--- config.mk ---
export PLATFORM = asap7
export DESIGN_NAME = fetch_pc_unit_flat
export DESIGN_NICKNAME = d
export VERILOG_FILES = /design/src/rtl/fetch_pc_unit_pkg.sv /design/src/rtl/fetch_pc_unit_if.sv /design/src/rtl/fetch_pc_unit_sat_counter.sv /design/src/rtl/fetch_pc_unit.sv /design/src/flat_wrapper.sv
export SDC_FILE = /design/constraint.sdc
export NUM_CORES = 1
export LEC_CHECK = 0
export ABC_AREA = 0
export BUFFER_PORTS_ARGS = -buffer_cell BUFx4_ASAP7_75t_R
export CAP_MARGIN = 40
export CORE_MARGIN = 0.75
export CORE_UTILIZATION = 30
export CORNER = BC
export DETAILED_ROUTE_END_ITERATION = 10
export PLACE_DENSITY_LB_ADDON = 0.12
export SETUP_SLACK_MARGIN = 10.0
export SLEW_MARGIN = 20
export SYNTH_ARGS = -nofsm -noshare
export SYNTH_HDL_FRONTEND = slang
export SYNTH_SLANG_ARGS = --single-unit
--- constraint.sdc ---
# times in ps, capacitances in fF
create_clock -name iClk -period 440 [get_ports iClk]
set_input_delay 22 -clock iClk [delete_from_list [all_inputs] [get_ports iClk]]
set_output_delay 22 -clock iClk [all_outputs]
set_load 5 [all_outputs]
--- src/rtl/fetch_pc_unit_pkg.sv ---
// Shared fetch-stage definitions: constants, the fetch FSM states and the
// F/D pipeline register layout.
package fetch_pc_unit_pkg;

   localparam logic [31:0] NOP_INSTR     = 32'h0000_0013;
   localparam logic [6:0]  OPCODE_BRANCH = 7'd99;

   typedef enum logic {
      BOOT = 1'b0,
      RUN  = 1'b1
   } fetch_state_e;

   typedef struct packed {
      logic        valid;
      logic [31:0] instr;
      logic [31:0] pc;
      logic [31:0] pc_plus4;
      logic        pred_taken;
   } fd_reg_t;

endpackage

--- src/rtl/fetch_pc_unit_if.sv ---
// Bundle of fetch-stage signals between the PC unit (slave) and its
// environment: hazard unit, imem, predictor and execute stage (master).
interface fetch_pc_unit_if
   import fetch_pc_unit_pkg::*;
#(
   parameter int CNT_W = 16
);
   // No ready back-pressure exists: oValidF qualifies oPCF, oValidD qualifies the
   // F/D fields, and iStallF freezes both PC and F/D in the cycle it is high.
   logic              iStallF;
   logic [31:0]       iInstrF;
   logic              iPredTakenF;
   logic [31:0]       iPredOffsetF;
   logic              iMispredictE;
   logic [31:0]       iCorrectPCE;
   logic [31:0]       oPCF;
   logic              oValidF;
   logic              oFlushD;
   logic              oValidD;
   logic [31:0]       oInstrD;
   logic [31:0]       oPCD;
   logic [31:0]       oPCPlus4D;
   logic              oPredTakenD;
   logic [CNT_W-1:0]  oMispredCnt;
   fetch_state_e      oFsmState;

   modport slave (
      input  iStallF, iInstrF, iPredTakenF, iPredOffsetF, iMispredictE, iCorrectPCE,
      output oPCF, oValidF, oFlushD, oValidD, oInstrD, oPCD, oPCPlus4D,
             oPredTakenD, oMispredCnt, oFsmState
   );

   modport master (
      output iStallF, iInstrF, iPredTakenF, iPredOffsetF, iMispredictE, iCorrectPCE,
      input  oPCF, oValidF, oFlushD, oValidD, oInstrD, oPCD, oPCPlus4D,
             oPredTakenD, oMispredCnt, oFsmState
   );

endinterface

--- src/rtl/fetch_pc_unit_sat_counter.sv ---
// Up-counter that sticks at its all-ones value instead of wrapping.
module sat_counter #(
   parameter int CNT_W = 16
) (
   input  logic             iClk,
   input  logic             iRstN,
   input  logic             iInc,
   output logic [CNT_W-1:0] oCount
);

   logic [CNT_W-1:0] r_count;

   always_ff @(posedge iClk or negedge iRstN) begin
      if (!iRstN) begin
         r_count <= '0;
      end else if (iInc && (r_count != {CNT_W{1'b1}})) begin
         r_count <= r_count + CNT_W'(1);
      end
   end

   assign oCount = r_count;

endmodule

--- src/rtl/fetch_pc_unit.sv ---
// Fetch PC sequencer (sequential / predicted / corrected) with the F/D
// pipeline register and a saturating mispredict counter.
module fetch_pc_unit
   import fetch_pc_unit_pkg::*;
#(
   parameter logic [31:0] RESET_PC = 32'h0000_0000,
   parameter int          CNT_W    = 16
) (
   input  logic            iClk,
   input  logic            iRstN,
   fetch_pc_unit_if.slave  bus
);

   localparam fd_reg_t FD_RESET = '{1'b0, NOP_INSTR, 32'd0, 32'd0, 1'b0};

   fetch_state_e     r_state;
   fetch_state_e     w_state_next;
   logic [31:0]      r_pc;
   logic [31:0]      w_pc_next;
   logic [31:0]      w_pc_plus4;
   fd_reg_t          r_fd;
   fd_reg_t          w_fd_next;
   logic             w_run;
   logic             w_cnt_inc;
   logic [CNT_W-1:0] w_cnt;

   assign w_run      = (r_state == RUN);
   assign w_pc_plus4 = r_pc + 32'd4;
   assign w_cnt_inc  = bus.iMispredictE && w_run;

   always_ff @(posedge iClk or negedge iRstN) begin
      if (!iRstN) begin
         r_state <= BOOT;
         r_pc    <= RESET_PC;
         r_fd    <= FD_RESET;
      end else begin
         r_state <= w_state_next;
         r_pc    <= w_pc_next;
         r_fd    <= w_fd_next;
      end
   end

   always_comb begin
      w_state_next = r_state;
      w_pc_next    = r_pc;
      w_fd_next    = r_fd;

      // BOOT only covers the first imem access latency, then RUN until reset
      case (r_state)
         BOOT:    w_state_next = RUN;
         RUN:     w_state_next = RUN;
         default: w_state_next = BOOT;
      endcase

      if (w_run) begin
         if (bus.iMispredictE) begin
            w_pc_next = bus.iCorrectPCE;
         end else if (bus.iStallF) begin
            w_pc_next = r_pc;
         end else if (bus.iPredTakenF) begin
            w_pc_next = r_pc + bus.iPredOffsetF;
         end else begin
            w_pc_next = w_pc_plus4;
         end
      end

      // A squashed or not-yet-valid fetch becomes a bubble; PC fields just hold
      if (bus.iMispredictE || !w_run) begin
         w_fd_next.valid      = 1'b0;
         w_fd_next.instr      = NOP_INSTR;
         w_fd_next.pred_taken = 1'b0;
      end else if (!bus.iStallF) begin
         w_fd_next = '{1'b1, bus.iInstrF, r_pc, w_pc_plus4, bus.iPredTakenF};
      end
   end

   sat_counter #(
      .CNT_W (CNT_W)
   ) u_mispred_cnt (
      .iClk   (iClk),
      .iRstN  (iRstN),
      .iInc   (w_cnt_inc),
      .oCount (w_cnt)
   );

   assign bus.oPCF        = r_pc;
   assign bus.oValidF     = w_run;
   assign bus.oFlushD     = bus.iMispredictE;
   assign bus.oValidD     = r_fd.valid;
   assign bus.oInstrD     = r_fd.instr;
   assign bus.oPCD        = r_fd.pc;
   assign bus.oPCPlus4D   = r_fd.pc_plus4;
   assign bus.oPredTakenD = r_fd.pred_taken;
   assign bus.oMispredCnt = w_cnt;
   assign bus.oFsmState   = r_state;

endmodule

--- src/flat_wrapper.sv ---
// flat-port wrapper written by rule: the top's interface ports become plain ports
module fetch_pc_unit_flat import fetch_pc_unit_pkg::*;
#(
   parameter logic [31:0] RESET_PC = 32'h0000_0000,
   parameter int          CNT_W    = 16
)
  (iClk, iRstN, bus_iStallF, bus_iInstrF, bus_iPredTakenF, bus_iPredOffsetF, bus_iMispredictE, bus_iCorrectPCE, bus_oPCF, bus_oValidF, bus_oFlushD, bus_oValidD, bus_oInstrD, bus_oPCD, bus_oPCPlus4D, bus_oPredTakenD, bus_oMispredCnt, bus_oFsmState);
  fetch_pc_unit_if #(.CNT_W(CNT_W)) bus_i ();
  input  logic iClk;
  input  logic iRstN;
  input wire logic [$bits(bus_i.iStallF)-1:0] bus_iStallF;
  input wire logic [$bits(bus_i.iInstrF)-1:0] bus_iInstrF;
  input wire logic [$bits(bus_i.iPredTakenF)-1:0] bus_iPredTakenF;
  input wire logic [$bits(bus_i.iPredOffsetF)-1:0] bus_iPredOffsetF;
  input wire logic [$bits(bus_i.iMispredictE)-1:0] bus_iMispredictE;
  input wire logic [$bits(bus_i.iCorrectPCE)-1:0] bus_iCorrectPCE;
  output wire logic [$bits(bus_i.oPCF)-1:0] bus_oPCF;
  output wire logic [$bits(bus_i.oValidF)-1:0] bus_oValidF;
  output wire logic [$bits(bus_i.oFlushD)-1:0] bus_oFlushD;
  output wire logic [$bits(bus_i.oValidD)-1:0] bus_oValidD;
  output wire logic [$bits(bus_i.oInstrD)-1:0] bus_oInstrD;
  output wire logic [$bits(bus_i.oPCD)-1:0] bus_oPCD;
  output wire logic [$bits(bus_i.oPCPlus4D)-1:0] bus_oPCPlus4D;
  output wire logic [$bits(bus_i.oPredTakenD)-1:0] bus_oPredTakenD;
  output wire logic [$bits(bus_i.oMispredCnt)-1:0] bus_oMispredCnt;
  output wire logic [$bits(bus_i.oFsmState)-1:0] bus_oFsmState;
  assign bus_i.iStallF = bus_iStallF;
  assign bus_i.iInstrF = bus_iInstrF;
  assign bus_i.iPredTakenF = bus_iPredTakenF;
  assign bus_i.iPredOffsetF = bus_iPredOffsetF;
  assign bus_i.iMispredictE = bus_iMispredictE;
  assign bus_i.iCorrectPCE = bus_iCorrectPCE;
  assign bus_oPCF = bus_i.oPCF;
  assign bus_oValidF = bus_i.oValidF;
  assign bus_oFlushD = bus_i.oFlushD;
  assign bus_oValidD = bus_i.oValidD;
  assign bus_oInstrD = bus_i.oInstrD;
  assign bus_oPCD = bus_i.oPCD;
  assign bus_oPCPlus4D = bus_i.oPCPlus4D;
  assign bus_oPredTakenD = bus_i.oPredTakenD;
  assign bus_oMispredCnt = bus_i.oMispredCnt;
  assign bus_oFsmState = bus_i.oFsmState;
  fetch_pc_unit #(.RESET_PC(RESET_PC), .CNT_W(CNT_W)) u_core (.iClk(iClk), .iRstN(iRstN), .bus(bus_i));
endmodule
==> results_dict.tcl, run 1 <==
set metrics [dict create \
    status "finished clean" \
    clk_pin_slew_ps 10 \
    cts_made_buffers 17 \
    grt_max_degree 68 \
    powerDensity_nw_per_um2 12700 \
    ant_nets 0 \
    insertedDiodeCount 0 \
    path_buf_inv 0 \
    switchingPower_mw 0.851 \
    io_buffers 249 \
    cts_resized 0 \
    wl_m3_um 1850 \
    grt_overflow 0 \
    power_frac_clock_pct 28.4 \
    htreeDepth 4 \
    cp.required_ps 485 \
    max_slew_margin_pct 35.8 \
    fmax_mhz 2490 \
    cts_root_buffer "BUFx8" \
    postSynthAreaPerCell_um2 0.135 \
    ys_warn_count 1 \
    wl_m2_um 1740 \
    gp_congestion 0.549 \
    netlist_area_um2 140 \
    cts_buffer_depth 2 \
    combPwrFrac_pct 46.4 \
    cp_common_cell "OR5x1" \
    dp_cells 1542 \
    final_cells 1696 \
    drv_slew 0 \
    vias 11409 \
    core-area_um2 461 \
    synth-seq-cells 145 \
    first_iter_violations 213 \
    multiInputGateArea_um2 74.0 \
    cp_max_fo 6 \
    fin_skew_ps 6.02 \
    crit_family "simple AND/OR/NAND/NOR gates" \
    p_int_mw 1.55 \
    ys_types 38 \
    ff_latch_area_um2 55.0 \
    wl_um 4120 \
    crit_slowest_cell "DFFASRHQNx1" \
    min_period_ps 401 \
    vdd.ir_drop.worst_uv 4960 \
    dpl.hpwl_um 3010 \
    dieWidth_um 23.1 \
    max_stage_delay_ps 56 \
    syn_to_final_growth_pct 35.1 \
    track_usage_pct 9.46 \
    period_share_pct 91.2 \
    crit_chain "OR5x1 -> OR4x1 -> OR5x1 -> OR5x1 -> OR3x2 -> OR4x1 -> NOR2x1 -> XNOR2x2 -> OA21x2 -> AOI21x1" \
    critPathArrivalTime_ps 446 \
    drcViolationCount 0 \
    cts_tree "done" \
    die_area_um2 535 \
    hold_viol_final 0 \
    fp-row-count 79 \
    yosysSeqAreaShare_pct 39.1 \
    clock-sinks 145 \
    end_kind "flop" \
    hp-class "primary input to flop" \
    hold_ws_ps 3.68 \
    first_pass_iters 4 \
    num_io_pins 250 \
    fillers 2411 \
    finalSetupViolations 0 \
    rsz0062_at_grt "no" \
    grt_pass1_vias 10576 \
    final_common_cell "BUFx4" \
    drv_cap 0 \
    path_class "flop to flop" \
    worst_pin_slew_ps 206 \
    start_util_pct 30.5 \
    wire_per_inst_um 2.43 \
    insertion_delay_ps 64 \
    grt_pass1_wl_um 6140 \
    final_cell_mix "BUFx4, INVx1, TIEHIx1" \
    routed_via_density 6.73 \
    swShare_pct 35.4 \
    dr_wl_m4_um 393 \
    startpoint_type "flop" \
    die_h_um 23.1 \
    drive_gt1_share_pct 49.3 \
    power_frac_seq_pct 25.1 \
    nNetsFinal 1628 \
    synthCells 1039 \
    cellLeakagePower_nw 110 \
    finalSetupTns_ps 0 \
]
-- power groups by stage --
stage	registers, mW	logic, mW	clock network, mW
CTS	0.605	1.12	0.698
finish	0.604	1.12	0.684
detailed placement	0.613	1.10	0
global route	0.611	1.16	0.720
floorplan	0.588	0.833	0
global placement	0.612	1.10	0
-- sequential cells by signal, summed over array words and instances (netlist names) --
register / flops
u_core.bus.oValidD: 1
u_core.bus.oInstrD: 32
u_core.bus.oPCF: 32
u_core.u_mispred_cnt.oCount: 16
u_core.bus.oFsmState: 1
u_core.bus.oPCPlus4D: 32
u_core.bus.oPCD: 30
u_core.bus.oPredTakenD: 1
-- layer usage --
layer / track usage [%] / part of all wire, %
M4: 4.35 / 9.5
M6: 0 / 0
M3: 17.3 / 45
M2: 22.2 / 42
M5: 2.85 / 3.6
M7: 0 / 0
-- tightest hold or removal path, stage by stage --
cell	delay, ps
BUFx2	11
BUFx4	17
BUFx2	12
AO22x1	15
-- stage by stage --
step                power, mW  utilization [%]  setup WS, ps  cell area, µm²
floorplan                1.42                -          57.7             147
global placement         1.71             37.6          49.9             173
CTS                      2.43             41.1          37.7             189
global route             2.49             41.2          26.5             190
finish                   2.41             41.2          38.8             190
detailed placement       1.71             37.6          46.5             173
-- cell families (layout without fill, tap and decap cells) --
family	count (synthesis)	after routing	share of synthesized area, %
xor+xnor	85	85	9.71
buf+inv	221	575	8.18
other cells	1	146	0.0312
compound gates	322	322	25.5
flops	145	145	39.1
simple gates	247	247	15.7
fa+ha+maj	18	18	1.73
-- worst paths after layout --
check	startpoint	slack, ps	to	depth (start not counted)
max	u_core.bus.oPCF[5]$_DFFE_PN0P_	39	u_core.bus.oPCF[31]$_DFFE_PN0P_	10
min	bus_iInstrF[22]	4	u_core.bus.oInstrD[22]$_DFFE_PN0P_	4
max reg2reg	u_core.bus.oPCF[5]$_DFFE_PN0P_	39	u_core.bus.oPCF[31]$_DFFE_PN0P_	10
min reg2reg	u_core.bus.oPCPlus4D[11]$_DFFE_PN0P_	39	u_core.bus.oPCPlus4D[11]$_DFFE_PN0P_	1
max in group asynchronous	iRstN	319	u_core.u_mispred_cnt.oCount[6]$_DFFE_PN0P_	4
min in group asynchronous	iRstN	7	u_core.bus.oPCPlus4D[15]$_DFFE_PN0P_	3
-- final cells by class --
class	instances	share of cell area [%]
tie cells	146	3.37
multi-input cells	672	39.0
clock inverters	6	0.254
flip-flops and latches	145	29.0
clock buffers	25	3.60
well taps	158	2.43
repair buffers	382	18.6
inverters	162	3.74
-- synth_stat cells --
cell,instances,area share [%]
OR5x1,7,0.58
OR3x2,1,0.073
NOR2x1,15,0.93
NAND3x1,1,0.11
MAJx2,17,1.6
OA211x2,19,1.6
OA22x2,6,0.62
AO31x2,1,0.17
AOI211x1,2,0.25
OAI22x1,1,0.10
XNOR2x2,71,8.1
AND4x1,4,0.29
OA222x2,3,0.37
DFFASRHQNx1,145,39
AO222x2,1,0.12
AOI22x1,7,0.73
OAI21x1,24,2.0
AND2x2,80,5.0
BUFx2,56,2.9
AO221x1,13,1.3
NAND2x1,18,1.1
AO211x2,4,0.66
AO22x1,42,3.9
AND5x1,1,0.083
FAx1,1,0.15
OR2x2,60,3.7
TIEHIx1,1,0.031
INVx1,162,5.0
AO32x1,2,0.17
OR3x1,23,1.4
AND3x1,30,1.9
BUFx6f,1,0.10
AO21x1,109,6.8
BUFx3,2,0.12
OA21x2,66,4.8
XOR2x2,14,1.6
OR4x1,7,0.51
AOI21x1,22,1.8
-- timing repair --
action,4_1_cts,5_1_grt
endpoints found under the hold margin,75,6
setup buffers,0,0
hold buffers,117,6
endpoints found under the setup margin,0,0
No activity file was read; power rests on OpenSTA's default activity.
==> inputs of run 2 (changes only) <==
--- a/config.mk
+++ b/config.mk
@@ -12,7 +12,7 @@
 export CORE_UTILIZATION = 30
 export CORNER = BC
 export DETAILED_ROUTE_END_ITERATION = 10
-export PLACE_DENSITY_LB_ADDON = 0.12
+export PLACE_DENSITY = 0.6
 export SETUP_SLACK_MARGIN = 10.0
 export SLEW_MARGIN = 20
 export SYNTH_ARGS = -nofsm -noshare
==> results_dict.tcl, run 2 (same netlist as run 1, synthesis figures left out) <==
set metrics [dict create \
    path_class "flop to flop" \
    startpoint_type "flop" \
    drv_slew 0 \
    powerDensity_nw_per_um2 12500 \
    clock-sinks 145 \
    num_io_pins 250 \
    die_h_um 23.1 \
    cts_root_buffer "BUFx8" \
    clk_pin_slew_ps 11 \
    drive_gt1_share_pct 49.5 \
    max_stage_delay_ps 58 \
    p_int_mw 1.51 \
    cts_buffer_depth 2 \
    final_cell_mix "BUFx4, INVx1, TIEHIx1" \
    gp_congestion 0.572 \
    path_buf_inv 0 \
    vdd.ir_drop.worst_uv 4780 \
    grt_pass1_wl_um 6140 \
    core-area_um2 461 \
    fillers 2315 \
    cp_max_fo 6 \
    insertedDiodeCount 0 \
    ant_nets 0 \
    final_common_cell "BUFx4" \
    crit_chain "OR5x1 -> OR4x1 -> OR5x1 -> OR5x1 -> OR3x2 -> OR4x1 -> NOR2x1 -> XNOR2x2 -> OA21x2 -> AOI21x1" \
    hp-class "primary input to flop" \
    io_buffers 249 \
    grt_pass1_vias 11095 \
    power_frac_seq_pct 25.5 \
    drv_cap 0 \
    power_frac_clock_pct 27.6 \
    first_iter_violations 212 \
    swShare_pct 36.4 \
    cp_common_cell "OR5x1" \
    start_util_pct 30.5 \
    hold_viol_final 0 \
    wl_m3_um 1890 \
    dieWidth_um 23.1 \
    cts_tree "done" \
    fp-row-count 79 \
    first_pass_iters 4 \
    grt_overflow 0 \
    fmax_mhz 2470 \
    end_kind "flop" \
    cellLeakagePower_nw 110 \
    track_usage_pct 9.38 \
    worst_pin_slew_ps 246 \
    dp_cells 1542 \
    htreeDepth 4 \
    crit_family "simple AND/OR/NAND/NOR gates" \
    insertion_delay_ps 63 \
    critPathArrivalTime_ps 449 \
    dr_wl_m4_um 356 \
    switchingPower_mw 0.865 \
    cts_made_buffers 17 \
    fin_skew_ps 6.00 \
    grt_max_degree 79 \
    finalSetupViolations 0 \
    status "finished clean" \
    wl_m2_um 1620 \
    fin_util_pct 41.2 \
    finalSetupTns_ps 0 \
    combPwrFrac_pct 47.0 \
    cts_resized 0 \
    die_area_um2 535 \
    syn_to_final_growth_pct 35.3 \
    wl_um 4090 \
    cp.required_ps 484 \
    drcViolationCount 0 \
    final_cells 1703 \
    period_share_pct 92.2 \
    rsz0062_at_grt "no" \
    max_slew_margin_pct 23.0 \
    vias 11749 \
    nNetsFinal 1635 \
    min_period_ps 406 \
    crit_slowest_cell "DFFASRHQNx1" \
    routed_via_density 6.90 \
    fin_ws_ps 34.5 \
    wire_per_inst_um 2.40 \
    dpl.hpwl_um 3000 \
    place_ws_ps 43.2 \
]
## run 2: cell count changes in the layout (fill, tap and decap cells not counted), sizes merged
cell | previous run | this run
CKINVDC | 0 | 1
BUF | 407 | 410
INV | 168 | 171
## run 2: worst min-delay path, cell delays in order
cell and delay (ps):
BUFx4 28, OAI21x1 16, AOI22x1 7
## run 2: stage by stage
stage	total power, mW	cell area (µm²)	hold WS [ps]
floorplan	1.42	147	-3.79
global placement	1.70	173	38.3
detailed placement	1.70	173	38.5
CTS	2.39	190	0.0916
global route	2.45	190	0.862
finish	2.38	190	4.12
## run 2: power by group through the flow
stage	clock, mW	sequential (mW)	combinational [mW]
after floorplan	0	0.588	0.833
after global placement	0	0.612	1.09
after detailed placement	0	0.614	1.09
after CTS	0.667	0.605	1.12
after global routing	0.683	0.610	1.16
final	0.655	0.605	1.12
## run 2: what timing repair did
item / CTS / global route
hold buffers: 130 / 0
endpoints found under the hold margin: 100 / 0
setup buffers: 0 / 0
## run 2: final cells by class
class                      instances  area [µm²]  share of cell area [%]
tap                              158        4.61                    2.42
timing repair buffer             389        35.9                    18.9
clock inverter                    10        1.11                   0.583
clock buffer                      21        6.02                    3.17
inverter                         162        7.09                    3.73
multi-input combinational        672        74.0                    38.9
sequential                       145        55.0                    28.9
tie                              146        6.39                    3.36
## run 2: per-layer routing
| metal | vias to the layer above | global-route usage [%] |
|---|---|---|
| M4 | 188 | 3.17 |
| M3 | 737 | 17.9 |
| M2 | 6513 | 21.5 |
| M6 | 0 | 0 |
| M1 | 4309 | - |
| M5 | 2 | 3.54 |
| M7 | - | 0 |
## run 2: final timing paths
path / from / endpoint / slack, ps / cells past startpoint
worst max-delay path: u_core.bus.oPCF[3]$_DFFE_PN0P_ / u_core.bus.oPCF[31]$_DFFE_PN0P_ / 34 / 10
worst min-delay path: bus_iMispredictE / u_core.bus.oPCF[9]$_DFFE_PN0P_ / 4 / 3
worst max register to register: u_core.bus.oPCF[3]$_DFFE_PN0P_ / u_core.bus.oPCF[31]$_DFFE_PN0P_ / 34 / 10
worst min register to register: u_core.bus.oPCPlus4D[11]$_DFFE_PN0P_ / u_core.bus.oPCPlus4D[11]$_DFFE_PN0P_ / 39 / 1
max in group asynchronous: iRstN / u_core.bus.oPCD[29]$_DFFE_PN0P_ / 292 / 4
min in group asynchronous: iRstN / u_core.bus.oPCD[13]$_DFFE_PN0P_ / 7 / 3
